$ cat src/rtl/ram_arbiter.sv
// ram_arbiter: two-master arbiter for the shared data RAM, one transaction in flight.
// Define ARB_ROUND_ROBIN_EN for round-robin tie breaking; default is fixed priority to m0.
module ram_arbiter #(
    parameter int RAM_LAT = 1
) (
    input  logic        clk,
    input  logic        rst_n,
    input  logic        m0_req,
    input  logic [3:0]  m0_we,
    input  logic [31:0] m0_addr,
    input  logic [31:0] m0_wdata,
    output logic        m0_gnt,
    output logic        m0_rvalid,
    output logic [31:0] m0_rdata,
    input  logic        m1_req,
    input  logic [3:0]  m1_we,
    input  logic [31:0] m1_addr,
    input  logic [31:0] m1_wdata,
    output logic        m1_gnt,
    output logic        m1_rvalid,
    output logic [31:0] m1_rdata,
    output logic        ram_r,
    output logic [3:0]  ram_w,
    output logic [31:0] ram_addr,
    output logic [31:0] ram_out,
    input  logic [31:0] ram_in
);
    localparam int CW = RAM_LAT > 1 ? $clog2(RAM_LAT) : 1;

    typedef enum logic [1:0] {IDLE, ACCESS, WAIT, RESP} state_t;

    state_t        state, state_nx;
    logic [CW-1:0] cnt;
    logic          id, win;
    logic [3:0]    we;
    logic [31:0]   addr, wdata;
    logic          start;

    assign start = state == IDLE && (m0_req || m1_req);

`ifdef ARB_ROUND_ROBIN_EN
    logic last;
    // last holds the port granted most recently; it loses the next tie
    assign win = (m0_req && m1_req) ? ~last : m1_req;
    always_ff @(posedge clk or negedge rst_n)
        if (!rst_n)
            last <= 1'b1;
        else if (start)
            last <= win;
`else
    assign win = ~m0_req;
`endif

    always_ff @(posedge clk or negedge rst_n)
        if (!rst_n)
            state <= IDLE;
        else
            state <= state_nx;

    always_comb begin
        state_nx  = state;
        m0_gnt    = 1'b0;
        m1_gnt    = 1'b0;
        m0_rvalid = 1'b0;
        m1_rvalid = 1'b0;
        ram_r     = 1'b0;
        ram_w     = 4'b0;
        case (state)
            IDLE:   state_nx = start ? ACCESS : IDLE;
            ACCESS: begin
                state_nx = WAIT;
                m0_gnt   = ~id;
                m1_gnt   = id;
                ram_r    = ~|we;
                ram_w    = we;
            end
            WAIT:   state_nx = cnt == '0 ? RESP : WAIT;
            RESP: begin
                state_nx  = IDLE;
                m0_rvalid = ~id;
                m1_rvalid = id;
            end
            default: state_nx = IDLE;
        endcase
    end

    assign ram_addr = addr;
    assign ram_out  = wdata;

    always_ff @(posedge clk or negedge rst_n)
        if (!rst_n) begin
            id       <= 1'b0;
            we       <= 4'b0;
            addr     <= 32'b0;
            wdata    <= 32'b0;
            cnt      <= '0;
            m0_rdata <= 32'b0;
            m1_rdata <= 32'b0;
        end else begin
            if (start) begin
                id    <= win;
                we    <= win ? m1_we : m0_we;
                addr  <= win ? m1_addr : m0_addr;
                wdata <= win ? m1_wdata : m0_wdata;
            end
            if (state == ACCESS)
                cnt <= CW'(RAM_LAT - 1);
            else if (state == WAIT && cnt != '0)
                cnt <= cnt - 1'b1;
            // writes leave the port's rdata untouched
            if (state == WAIT && cnt == '0 && we == 4'b0) begin
                if (id)
                    m1_rdata <= ram_in;
                else
                    m0_rdata <= ram_in;
            end
        end
endmodule

$ cat config.mk
export PLATFORM = asap7
export DESIGN_NAME = ram_arbiter
export DESIGN_NICKNAME = d
export VERILOG_FILES = /design/src/rtl/ram_arbiter.sv
export SDC_FILE = /design/constraint.sdc
export NUM_CORES = 1
export LEC_CHECK = 0
export ABC_AREA = 1
export BUFFER_PORTS_ARGS = -buffer_cell BUFx3_ASAP7_75t_R
export CORE_MARGIN = 1
export CORE_UTILIZATION = 30
export CORNER = BC
export DETAILED_ROUTE_END_ITERATION = 6
export MAX_ROUTING_LAYER = M5
export SKIP_CTS_REPAIR_TIMING = 1
export SLEW_MARGIN = 0
export SYNTH_ARGS = -nofsm -noshare
export SYNTH_HDL_FRONTEND = slang
export SYNTH_SLANG_ARGS = --single-unit
export TNS_END_PERCENT = 1
$ cat constraint.sdc
# times in ps, capacitances in fF
create_clock -name clk -period 488 [get_ports clk]
set_input_delay 24.4 -clock clk [delete_from_list [all_inputs] [get_ports clk]]
set_output_delay 24.4 -clock clk [all_outputs]
set_load 3 [all_outputs]
$ cat asap7_excerpts/config.mk
# From asap7/config.mk (excerpt)
# The design's config.mk overrides what is set with ?=.
export DONT_USE_CELLS          = *x1p*_ASAP7* *xp*_ASAP7*
export DONT_USE_CELLS          += SDF* ICG*
export PLACE_DENSITY ?= 0.60
export MIN_ROUTING_LAYER       ?= M2
export MIN_CLK_ROUTING_LAYER   ?= M4
export MAX_ROUTING_LAYER       ?= M7
$ cat asap7_excerpts/tech.lef
# From asap7/lef/asap7_tech_1x_201209.lef (excerpt)
LAYER M2
  TYPE ROUTING ;
  DIRECTION HORIZONTAL ;
  WIDTH 0.018 ;
  PITCH 0.045 0.036 ;
END M2
LAYER M3
  TYPE ROUTING ;
  DIRECTION VERTICAL ;
  PITCH 0.036 ;
  WIDTH 0.018 ;
END M3
LAYER M4
  TYPE ROUTING ;
  DIRECTION HORIZONTAL ;
  PITCH 0.048 ;
  WIDTH 0.024 ;
END M4
LAYER M5
  TYPE ROUTING ;
  DIRECTION VERTICAL ;
  PITCH 0.048 ;
  WIDTH 0.024 ;
END M5
LAYER M6
  TYPE ROUTING ;
  DIRECTION HORIZONTAL ;
  PITCH 0.064 ;
  WIDTH 0.032 ;
END M6
LAYER M7
  TYPE ROUTING ;
  DIRECTION VERTICAL ;
  PITCH 0.064 ;
  WIDTH 0.032 ;
  TYPE ROUTING ;
  DIRECTION VERTICAL ;
END M7
# From asap7/lef/asap7sc7p5t_28_R_1x_220121a.lef (excerpt)
SITE asap7sc7p5t
  CLASS CORE ;
  SIZE 0.054 BY 0.270 ;
END asap7sc7p5t
$ cat asap7_excerpts/setRC.tcl
# From asap7/setRC.tcl (excerpt)
# kohm/um and fF/um, for estimates until the routed wires are extracted.
set_layer_rc -layer M2 -resistance 4.62311E-02 -capacitance 1.84542E-01
set_layer_rc -layer M3 -resistance 3.63251E-02 -capacitance 1.53955E-01
set_layer_rc -layer M4 -resistance 2.03083E-02 -capacitance 1.89434E-01
set_layer_rc -layer M5 -resistance 1.93005E-02 -capacitance 1.71593E-01
set_layer_rc -layer M6 -resistance 1.18619E-02 -capacitance 1.76146E-01
set_layer_rc -layer M7 -resistance 1.25311E-02 -capacitance 1.47030E-01
set_wire_rc -signal -resistance 3.23151E-02 -capacitance 1.73323E-01
set_wire_rc -clock -resistance 5.13971E-02 -capacitance 1.44549E-01
$ cat asap7_excerpts/cells.lib
/* An excerpt, not the whole library; the values are those that the flow read. Cells: for some kinds
   of gate, the type with the most instances after synthesis (run 1). Some cells of the worst setup
   path after synthesis (run 1) are included. Delay tables are given for some arcs of that path. All
   files have the units and conditions of the first. Other cells, attributes and tables are omitted.
   */
/* asap7/lib/NLDM/asap7sc7p5t_INVBUF_RVT_FF_nldm_220122.lib.gz */
library (asap7sc7p5t_INVBUF_RVT_FF_nldm_211120) {
  delay_model : table_lookup;
  capacitive_load_unit (1,ff);
  leakage_power_unit : "1pW";
  time_unit : "1ps";
  voltage_unit : "1V";
  nom_temperature : 0;
  nom_voltage : 0.77;
  operating_conditions (PVT_0P77V_0C) {
    process : 1;
    temperature : 0;
    voltage : 0.77;
  }
  lu_table_template (delay_template_7x7_x1) {
    variable_1 : input_net_transition;
    variable_2 : total_output_net_capacitance;
  }
  cell (BUFx6f_ASAP7_75t_R) {
    area : 0.1458;
    pin (Y) {
      direction : output;
      function : "A";
      timing () {
        related_pin : "A";
        timing_sense : positive_unate;
        timing_type : combinational;
        cell_rise (delay_template_7x7_x1) {
          index_1 ("5, 10, 20, 40, 80, 160, 320");
          index_2 ("2.88, 5.76, 11.52, 23.04, 46.08, 92.16, 184.32");
          values ( \
            "11.1796, 12.8783, 15.8158, 21.211, 31.6714, 52.4367, 93.878", \
            "12.7552, 14.4453, 17.3573, 22.7503, 33.1754, 54.0266, 95.4381", \
            "15.2904, 17.0001, 19.9247, 25.3504, 35.7968, 56.5456, 97.9057", \
            "18.7636, 20.5212, 23.5191, 28.9429, 39.4394, 60.216, 101.649", \
            "23.2679, 25.1298, 28.2278, 33.6601, 44.03, 64.9119, 106.453", \
            "28.7549, 30.8306, 34.1025, 39.6278, 50.11, 70.8639, 112.367", \
            "34.8474, 37.2272, 40.9109, 46.8083, 57.3144, 77.7961, 119.399" \
          );
        }
      }
    }
    pin (A) {
      direction : input;
      capacitance : 1.33316;
    }
  }
  cell (INVx1_ASAP7_75t_R) {
    area : 0.04374;
    leakage_power () {
      value : 32.6162;
    }
    pin (Y) {
      direction : output;
      function : "!A";
    }
    pin (A) {
      direction : input;
      capacitance : 0.683716;
    }
  }
}
/* asap7/lib/NLDM/asap7sc7p5t_SIMPLE_RVT_FF_nldm_211120.lib.gz */
library (asap7sc7p5t_SIMPLE_RVT_FF_nldm_250407) {
  lu_table_template (delay_template_7x7) {
    variable_1 : input_net_transition;
    variable_2 : total_output_net_capacitance;
  }
  cell (NOR2x1_ASAP7_75t_R) {
    area : 0.08748;
    cell_leakage_power : 45.8729;
    leakage_power () {
      value : 45.8729;
    }
    pin (Y) {
      direction : output;
      function : "(!A * !B)";
      timing () {
        related_pin : "B";
        timing_sense : negative_unate;
        timing_type : combinational;
        cell_fall (delay_template_7x7) {
          index_1 ("5, 10, 20, 40, 80, 160, 320");
          index_2 ("0.72, 1.44, 2.88, 5.76, 11.52, 23.04, 46.08");
          values ( \
            "5.76459, 7.58798, 11.061, 17.8188, 31.1867, 57.8425, 111.108", \
            "7.09374, 9.07232, 12.5792, 19.3799, 32.7821, 59.4597, 112.744", \
            "8.81029, 11.4265, 15.6103, 22.5113, 35.9617, 62.696, 115.993", \
            "11.1162, 14.5169, 20.0074, 28.5541, 42.3803, 69.1332, 122.453", \
            "14.1667, 18.6409, 25.8586, 37.1815, 54.4579, 82.1005, 135.469", \
            "18.2503, 24.149, 33.5791, 48.4299, 71.3225, 106.142, 161.47", \
            "23.5388, 31.4111, 43.8414, 63.4648, 93.5587, 139.744, 209.659" \
          );
        }
      }
    }
    pin (A) {
      direction : input;
      capacitance : 1.08944;
    }
    pin (B) {
      direction : input;
      capacitance : 1.10419;
    }
  }
}
/* asap7/lib/NLDM/asap7sc7p5t_SEQ_RVT_FF_nldm_220123.lib */
library (asap7sc7p5t_SEQ_RVT_FF_nldm_220123) {
  cell (DFFASRHQNx1_ASAP7_75t_R) {
    area : 0.37908;
    leakage_power () {
      value : 190.671;
    }
    pin (QN) {
      direction : output;
      function : "IQN";
    }
    pin (CLK) {
      direction : input;
      capacitance : 0.503152;
    }
    pin (D) {
      direction : input;
      capacitance : 0.623429;
    }
    pin (RESETN) {
      direction : input;
      capacitance : 0.802909;
    }
    pin (SETN) {
      direction : input;
      capacitance : 1.16446;
    }
    ff (IQN,IQNN) {
      clear : "!SETN";
      clocked_on : "CLK";
      next_state : "!D";
      preset : "!RESETN";
    }
  }
}
== Word level (Yosys, flattened, before mapping) ==
Index checks and enable logic that the tools add are counted.

* Flip-flop bits (word level): 136
* Bits in latches: 0
* Memory bits (writable): 0
* Bits in read-only memories: 0
* Input bits: 172
* Output and inout port bits: 137
* Logic and storage cells: 41
* Memories kept: 0

* Add/sub/neg operators: 1
* Multipliers: 0
* Div/mod/pow operators: 0
* Magnitude comparators: 0
* Equality and inequality tests: 3
* Shift-type cells: 0
* Multiplexer cells: 14
* Bitwise gates (word level): 3
* Reduce and logical (&&, ||, !) cells: 12

{| class="wikitable"
|+ Operators with widths
! operator !! count
|-
| 32-bit two-way mux || 2
|-
| 1-bit two-way mux || 9
|-
| 4-bit two-way mux || 2
|-
| 2-bit case mux with 4 select lines || 1
|-
| 2-bit equality test (second input constant) || 2
|-
| 1-bit logical AND || 4
|-
| 4-bit logical NOT || 1
|-
| 2-bit AND reduction || 2
|-
| 4-bit OR reduction || 1
|-
| 1-bit NOT || 3
|-
| 2-bit by 1-bit equality test with 1-bit output (second input constant) || 1
|-
| 2-bit logical NOT || 1
|-
| 2-bit nonzero test || 1
|-
| 1-bit logical NOT || 1
|-
| 1-bit logical OR || 1
|-
| 1-bit subtractor (second input constant) || 1
|}

== Depth between registers and ports, before layout ==
Gate-level depths: netlist (run 1).

* Depth after elaboration: 4
* Gate-level depth with buffers: 8

== Worst setup path before layout (run 1) ==
OpenSTA, ideal clock, no wires.

* Kind: register to register
* Start: register we[3]
* End: register m0_rdata[11]
* Setup time: 14.8 ps
* Arrival time: 153.2 ps
* Required time: 473.2 ps
* Path slack: 320.0 ps
* Cell stages (with the launch flop): 7
* Path buffers: 1
* Clock period less this slack: 168.0 ps
* Cell sequence: DFFASRHQNx1 NAND2x1 NOR2x1 NAND3x2 BUFx6f NOR2x1 NOR2x2

* Word-level cells in the longest chain between the ends: 3

{| class="wikitable"
|+ Ends and longest elaborated chain
! element !! line !! source
|-
| from (decl) || 35 || <nowiki>logic [3:0] we;</nowiki>
|-
| from (signal assigned) || 102 || <nowiki>we <= win ? m1_we : m0_we;</nowiki>
|-
| 4-bit logical NOT || 111 || <nowiki>if (state == WAIT && cnt == '0 && we == 4'b0) begin</nowiki>
|-
| 1-bit logical AND || 111 ||
|-
| 2-bit AND reduction (no source line) || - ||
|-
| to (signal assigned) || 115 || <nowiki>m0_rdata <= ram_in;</nowiki>
|-
| to (decl) || 14 || <nowiki>output logic [31:0] m0_rdata,</nowiki>
|}

No other way between the ends.
A chain may end at the register's enable or synchronous reset.

== Worst setup path after layout (run 1) ==
* Start: register id
* End: output port m1_gnt

* Word-level cells in the longest chain between the ends: 1

{| class="wikitable"
|+ Ends and longest elaborated chain
! element !! line !! source
|-
| from (decl) || 34 || <nowiki>logic id, win;</nowiki>
|-
| from (signal assigned) || 101 || <nowiki>id <= win;</nowiki>
|-
| 1-bit two-way mux || 68 || <nowiki>case (state)</nowiki>
|-
| to (decl) || 19 || <nowiki>output logic m1_gnt,</nowiki>
|}

No other way between the ends.

== The excerpt's cells in the synthesized netlist (run 1) ==
{| class="wikitable"
|+ Cells by type
! cell !! count !! total area (sq um)
|-
| INVx1 || 139 || 6.080
|-
| DFFASRHQNx1 || 136 || 51.555
|-
| NOR2x1 || 94 || 8.223
|-
| BUFx6f || 13 || 1.895
|-
| types not in the excerpt (17) || 437 || 44.017
|-
| all cells || 819 || 111.770
|}

== Cell delays on the worst setup path before layout (run 1) ==
OpenSTA, ideal clock, no wires.

* Kind: register to register
* Launch clock arrival: 0.0 ps

{| class="wikitable"
|+ Arcs
! cell !! arc !! transitions !! input slew (ps) !! load capacitance (fF) !! arc delay (ps) !! arrival at the output (ps)
|-
| DFFASRHQNx1 || CLK -> QN || rise -> fall || 0.0 || 2.77 || 44.8 || 44.8
|-
| NAND2x1 || A -> Y || fall -> rise || 26.3 || 1.74 || 17.1 || 61.9
|-
| NOR2x1 || A -> Y || rise -> fall || 19.6 || 5.46 || 22.9 || 84.8
|-
| NAND3x2 || B -> Y || fall -> rise || 32.4 || 7.48 || 26.9 || 111.7
|-
| BUFx6f || A -> Y || rise -> rise || 33.8 || 11.04 || 22.2 || 133.8
|-
| NOR2x1 || B -> Y || rise -> fall || 15.1 || 2.22 || 12.4 || 146.2
|-
| NOR2x2 || B -> Y || fall -> rise || 14.8 || 0.62 || 7.0 || 153.2
|}

* Arrival time: 153.2 ps
* Required time: 473.2 ps
* Path slack: 320.0 ps

==> flow_summary.ini, run 1 <==
[outcome]
status = finished with violations
violations = hold timing

[drt]
drt_iter0_drc = 168
wl_um = 3020
routedWlPerCell_um = 1.81
drc_errors = 0
viasPerCell = 5.76
detail-route-antenna-nets = 0
first_pass_iters = 3
routed-via-count = 9617

[yosys]
syn-mean-instance-area_um2 = 0.136
ys_warn_count = 1
synth_top_area_share_pct = 46.1
netlist_area_um2 = 112
synth.yosys.seq_area_share_pct = 46.1
synth.area.top_cells = DFFASRHQNx1 46%, NOR2x1 7.4%, AOI21x1 6.7%, OA21x2 6.2%, NAND2x1 5.8%
ys_ff_latch = 136
synth.largest_area_cell = DFFASRHQNx1
synth_cell_type_count = 21
syn_inst = 819

[die]
start_util_pct = 30.3
dieWidth_um = 21.3
core_area_um2 = 369
io_pins = 309
rows = 71
die_area_um2 = 454
die_h_um = 21.3

[finish]
seq_area_um2 = 51.6
finish.utilization_pct = 46.0
fin_nets = 1689
area_growth_pct = 51.8
design_area_um2 = 170
nFillCells = 1918
num_antenna_cells = 0
most-common-layout-cells = 312 x BUFx3, 279 x BUFx2, 139 x INVx1
drive_gt1_share_pct = 52.9
multi_input_area_um2 = 48.9
layout_commonest_cell = BUFx3

[place]
post-dp-hpwl_um = 2070
port_buffers = 308
dpl_cell_area_um2 = 145
globalplace.congestion = 0.598
dp_worst_setup_slack_ps = 207

[sta]
finalMaxSlewViolations = 0
setup_ws_ps = 168
relSlewSlack_pct = 26.1
setup-tns-final_ps = 0
fin_crit_sh_pct = 65.5
setup_viol = 0
rsz0062_at_grt = false
timing.hold.ws_ps = -10.9
worst_pin_slew_ps = 236
fmax_mhz = 3130
layout_min_cycle_time_ps = 320
skew_ps = 3.40
timing_hold_violations_final = 19

[job]
cap_violations = 0

[min_path]
hold_class = in -> reg

[clock_tree]
clock_latency_ps = 62
htree_levels = 4
cts_buffers = 17
clock_sink_count = 136
cts.clk_slew.worst_paths_ps = 12
clock_path_buffers = 2
root_buffer = BUFx4
cts_tree = built

[global_routing]
overflow = 0
grt_pass1_wl_um = 4300
grt_max_degree = 79
grt_pass1_vias = 7904
grt_usage_pct = 9.81

[pwr]
power_mw = 2.81
pwr_density_cell_nw_per_um2 = 16500
leakage_nw = 90.1
max-vdd-ir-drop_v = 0.00366

[setup_path]
cp-start-kind = register
critPathArrivalTime_ps = 295
path_max_fanout = 35
criticalPathCategory = reg -> out
worstSetupEndpointType = primary output
cp.required_ps = 464
-- cell families after synthesis --
group | count (synthesis) | share of synthesized area [%]
buffers and inverters | 191 | 10.1
other | 1 | 0.0391
AND/OR/NAND/NOR | 289 | 25.4
AO/OA/AOI/OAI | 202 | 18.4
flip-flops | 136 | 46.1
-- routing by layer --
layer | share of wire (%) | routed length (um) | track usage (%)
M2 | 40 | 1210 | 17.6
M5 | 3.5 | 107 | 2.13
M3 | 46 | 1380 | 13.5
M6 | 0 | 0 | -
M4 | 11 | 324 | 4.05
M7 | 0 | 0 | -
-- sequential cells by signal, indices dropped and copies added (netlist names) --
| register | flops |
|---|---|
| id | 1 |
| we | 4 |
| ram_addr | 32 |
| m0_rdata | 32 |
| state | 2 |
| ram_out | 32 |
| cnt | 1 |
| m1_rdata | 32 |
-- final timing paths --
path,startpoint,endpoint,slack [ps],depth (start not counted)
max,id,m1_gnt,168,4
max in group asynchronous,rst_n,ram_out[19],393,3
min reg2reg,m1_rdata[5],m1_rdata[5],48,3
min,m1_wdata[11],ram_out[11],-11,3
min in group asynchronous,rst_n,m0_rdata[6],-6,2
max reg2reg,id,m0_rdata[6],213,4
-- synth_stat cells (all sizes together) --
cell	instances
AND2	68
AND3	8
AO21	70
AOI21	64
BUF	50
DFFASRHQN	136
INV	141
NAND2	75
NAND3	3
NOR2	135
OA21	68
TIEHI	1
-- metrics by stage --
step,hold WS (ps),instances
after floorplan,7.50,954
after global placement,39.1,1361
after detailed placement,39.4,1361
after CTS,-31.0,1392
after global routing,-14.0,1671
final,-10.9,1671
-- power by group --
part           internal (mW)  switching (mW)  total, mW  leakage (nW)
Combinational          0.708           0.779       1.49          69.3
Sequential             0.762           0.136      0.898          16.4
Clock                  0.237           0.184      0.421          4.36
Total                   1.71            1.10       2.81          90.1
-- final cells by class --
type	instances	area share [%]
Clock inverter	11	0.516
Timing Repair Buffer	594	28.3
Tap cell	142	2.44
Tie cell	136	3.51
Multi-Input combinational cell	491	28.8
Sequential cell	136	30.4
Clock buffer	20	2.33
Inverter	141	3.68
-- worst max-delay path: stages, from the launching register on --
cell and delay, ps:
DFFASRHQNx1 95, INVx2 26, BUFx3 56, AND3x1 31
BUFx3 16
(Power assumes the default switching activity.)
==> run 2: changes to the inputs <==
clock period = 257 ps   (was 488 ps; I/O delays follow)
==> flow_summary.ini, run 2 (same netlist as run 1, synthesis figures left out) <==
[pwr]
p_seq_share_pct = 30.1
max-vdd-ir-drop_v = 0.00676
p_sw_mw = 2.17
pwr-share-clk_pct = 15.1
pwr_density_cell_nw_per_um2 = 32400
intPower_mw = 3.42
leakage_nw = 93.2
power_mw = 5.59
p_comb_share_pct = 54.8
sw_frac_of_total_pct = 38.8

[setup_path]
path_delay_family = buffers and inverters
path_buf_inv = 4
worstSetupEndpointType = register
cpMaxStageDelayCell = DFFASRHQNx1
criticalPathCategory = reg -> reg
path_cells = INVx5, NAND2x2, NOR2x2, NAND3x2, BUFx6f, NOR2x1, BUFx2, NOR2x2, BUFx2
critPathArrivalTime_ps = 291
path_max_fanout = 32
crit_path_max_incr_delay_ps = 68
rr_startpoint = state[1]
cp-startpoint = state[1]
cp.required_ps = 306
cp-start-kind = register

[die]
core_area_um2 = 369
die_h_um = 21.3
die_area_um2 = 454
dieWidth_um = 21.3
start_util_pct = 30.3
io_pins = 309
rows = 71

[drt]
detail-route-antenna-nets = 0
viasPerCell = 5.66
drc_errors = 0
routedWlPerCell_um = 1.82
drt_iter0_drc = 173
first_pass_iters = 4
routed-via-count = 9607
wl_um = 3080

[clock_tree]
cts_buffers = 17
clock_latency_ps = 64
htree_levels = 4
cts_tree = built
clock_path_buffers = 2
root_buffer = BUFx4
clock_sink_count = 136
cts.clk_slew.worst_paths_ps = 16

[finish]
layout_commonest_cell = BUFx3
finish.utilization_pct = 46.8
most-common-layout-cells = 328 x BUFx3, 284 x BUFx2, 139 x INVx1
design_area_um2 = 172
area_growth_pct = 54.3
fin_nets = 1713
nFillCells = 1867
num_antenna_cells = 0
drive_gt1_share_pct = 53.7
fin_cells = 1696

[sta]
layout_min_cycle_time_ps = 243
fmax_mhz = 4120
skew_ps = 4.32
setup_viol = 0
relSlewSlack_pct = 43.7
worst_pin_slew_ps = 180
finalMaxSlewViolations = 0
timing.hold.ws_ps = -26.9
rsz0062_at_grt = false
fin_crit_sh_pct = 94.4
timing_hold_violations_final = 45

[place]
dpl_cell_area_um2 = 146
port_buffers = 308
post-dp-hpwl_um = 2200
globalplace.congestion = 0.613
dpl.cell_count = 1379

[min_path]
hold_class = in -> reg
min_from = m1_addr[31]

[global_routing]
grt_usage_pct = 9.94
grt_max_degree = 69
grt_pass1_vias = 8043
grt_pass1_wl_um = 4380
overflow = 0

[outcome]
status = finished with violations
violations = hold timing

[job]
cap_violations = 0
run 2: cell types whose count changed in the layout (fill, tap and decap cells not counted), sizes merged:
cell | previous run | this run
BUF | 614 | 639
CKINVDC | 0 | 1
INV | 152 | 151
run 2: routing by layer:
| metal | routed length, um | global-route usage, % | share of wire [%] |
|---|---|---|---|
| M2 | 1200 | 17.7 | 39 |
| M3 | 1420 | 13.7 | 46 |
| M4 | 353 | 4.39 | 11 |
| M5 | 101 | 1.93 | 3.3 |
| M6 | 0 | - | 0 |
| M7 | 0 | - | 0 |
run 2: worst min-delay path: stages:
cell and delay, ps:
BUFx3 10, AO21x1 13, OA21x2 16
run 2: final timing paths:
kind / endpoint / slack [ps] / cells past startpoint
worst max-delay path: m1_rdata[25] / 14 / 9
worst max register to register: m1_rdata[25] / 14 / 9
min in group asynchronous: m0_rdata[3] / 4 / 5
max in group asynchronous: ram_out[9] / 180 / 5
worst min register to register: ram_addr[28] / 48 / 2
worst min-delay path: ram_addr[31] / -27 / 3
run 2: through the flow:
stage	setup TNS (ps)	setup WS [ps]
after floorplan	0	89.0
after global placement	0	40.6
after detailed placement	0	39.7
after CTS	-4.71	-3.31
after global routing	0	8.87
final	0	14.5
run 2: final cells by class:
class | count | area [um^2] | share of cell area (%)
Multi-Input combinational cell | 491 | 48.9 | 28.4
Timing Repair Buffer | 618 | 50.3 | 29.2
Clock buffer | 21 | 4.08 | 2.37
Tie cell | 136 | 5.95 | 3.45
Clock inverter | 11 | 1.24 | 0.719
Inverter | 141 | 6.24 | 3.62
Tap cell | 142 | 4.14 | 2.40
Sequential cell | 136 | 51.6 | 29.9
run 2: power by group through the flow:
| stage | Clock (mW) | Sequential (mW) | Combinational (mW) |
|---|---|---|---|
| after detailed placement | 0 | 1.71 | 2.79 |
| after floorplan | 0 | 1.66 | 1.95 |
| after CTS | 0.855 | 1.69 | 2.80 |
| after global placement | 0 | 1.71 | 2.78 |
| final | 0.843 | 1.69 | 3.07 |
| after global routing | 0.885 | 1.71 | 3.21 |
==> run 3: changes to the inputs <==
REMOVE_ABC_BUFFERS = 1   (was unset)
==> flow_summary.ini, run 3 (same netlist as run 1, synthesis figures left out) <==
[outcome]
status = finished with violations
violations = hold timing

[finish]
fin_cells = 1686
nFillCells = 1922
area_growth_pct = 53.7
drive_gt1_share_pct = 53.4
fin_nets = 1705
num_antenna_cells = 0
multi_input_area_um2 = 48.9
layout_commonest_cell = BUFx3
most-common-layout-cells = 316 x BUFx3, 286 x BUFx2, 139 x INVx1
seq_area_um2 = 51.6

[place]
globalplace.congestion = 0.618
port_buffers = 308
dpl.cell_count = 1373
post-dp-hpwl_um = 2190

[sta]
relSlewSlack_pct = 56.2
timing_hold_violations_final = 40
finalMaxSlewViolations = 0
worst_pin_slew_ps = 140
layout_min_cycle_time_ps = 240
fmax_mhz = 4170
timing.hold.ws_ps = -23.1
skew_ps = 3.82
setup_viol = 0
rsz0062_at_grt = false
fin_crit_sh_pct = 93.3

[die]
die_h_um = 21.3
start_util_pct = 30.3
rows = 71
core_area_um2 = 369
die_area_um2 = 454
dieWidth_um = 21.3
io_pins = 309

[setup_path]
critPathArrivalTime_ps = 286
rr_startpoint = state[1]
path_max_fanout = 16
criticalPathCategory = reg -> reg
worstSetupEndpointType = register
cp.required_ps = 303
ff2ff_setup_slack_ps = 17
r2r_cells = 9
rr_endpoint = m0_rdata[7]
cp-start-kind = register

[global_routing]
grt_max_degree = 69
grt_pass1_vias = 7869
overflow = 0
grt_usage_pct = 9.81
grt_pass1_wl_um = 4310

[min_path]
hold_class = in -> reg
worstHoldPathCells = 3
whs_endpoint = we[0]
min_from = m1_we[0]

[drt]
viasPerCell = 5.69
drt_iter0_drc = 148
routed-via-count = 9586
wl_um = 3000
first_pass_iters = 3
drc_errors = 0
routedWlPerCell_um = 1.78
detail-route-antenna-nets = 0

[pwr]
leakage_nw = 93.0
max-vdd-ir-drop_v = 0.00626
pwr_density_cell_nw_per_um2 = 32500

[clock_tree]
cts_buffers = 17
clock_latency_ps = 62
root_buffer = BUFx4
htree_levels = 4
clock_path_buffers = 2
clock_sink_count = 136
cts.clk_slew.worst_paths_ps = 12
cts_tree = built

[job]
cap_violations = 0
run 3: changes by cell type in the layout (fill, tap and decap cells not counted), sizes merged:
cell,change
BUF,-4
CKINVDC,-1
INV,-5
run 3: final cells by class:
| type | count | share of cell area [%] |
|---|---|---|
| clock buffers | 25 | 2.73 |
| tie cells | 136 | 3.46 |
| multi-input cells | 491 | 28.5 |
| repair buffers | 610 | 29.0 |
| flip-flops and latches | 136 | 30.0 |
| well taps | 142 | 2.41 |
| clock inverters | 5 | 0.238 |
| inverters | 141 | 3.63 |
run 3: worst max-delay path by stage:
stage / start / to / slack (ps)
final: state[1] / m0_rdata[7] / 17
after global routing: state[1] / m0_rdata[7] / 11
after CTS: id / m1_gnt / 26
after detailed placement: state[1] / m0_rdata[20] / 45
after global placement: state[1] / m0_rdata[19] / 48
after floorplan: id / m1_rdata[0] / -184
run 3: where the power goes:
| part | internal (mW) | total (mW) | leakage [nW] | switching, mW |
|---|---|---|---|---|
| clock | 0.513 | 0.840 | 4.70 | 0.326 |
| sequential | 1.45 | 1.69 | 16.4 | 0.240 |
| combinational | 1.50 | 3.06 | 71.8 | 1.56 |
| total | 3.46 | 5.59 | 93.0 | 2.12 |
run 3: worst max-delay path, cell delays in order, from the launching register on:
cell         delay (ps)
DFFASRHQNx1          66
INVx5                15
NAND2x2              14
NOR2x2               17
NAND3x2              27
BUFx6f               27
NOR2x1               10
BUFx2                17
NOR2x2                6
BUFx2                14
run 3: metal layers:
| layer | wire length [um] | GRT usage [%] | up-vias |
|---|---|---|---|
| M6 | 0 | - | 0 |
| M7 | 0 | - | - |
| M4 | 387 | 4.95 | 111 |
| M5 | 87 | 1.80 | 0 |
| M2 | 1200 | 17.9 | 5112 |
| M1 | - | - | 3776 |
| M3 | 1330 | 12.8 | 587 |
run 3: stage by stage:
step	total power, mW	area [um^2]	setup slack, ps	utilization, %	TNS, ps
finish	5.59	172	17.2	46.6	0
detailed placement	4.49	146	45.0	39.6	0
global route	5.79	172	10.6	46.6	0
floorplan	3.58	113	-184	-	-16497
global placement	4.48	146	48.2	39.6	0
CTS	5.34	151	25.8	41.0	0
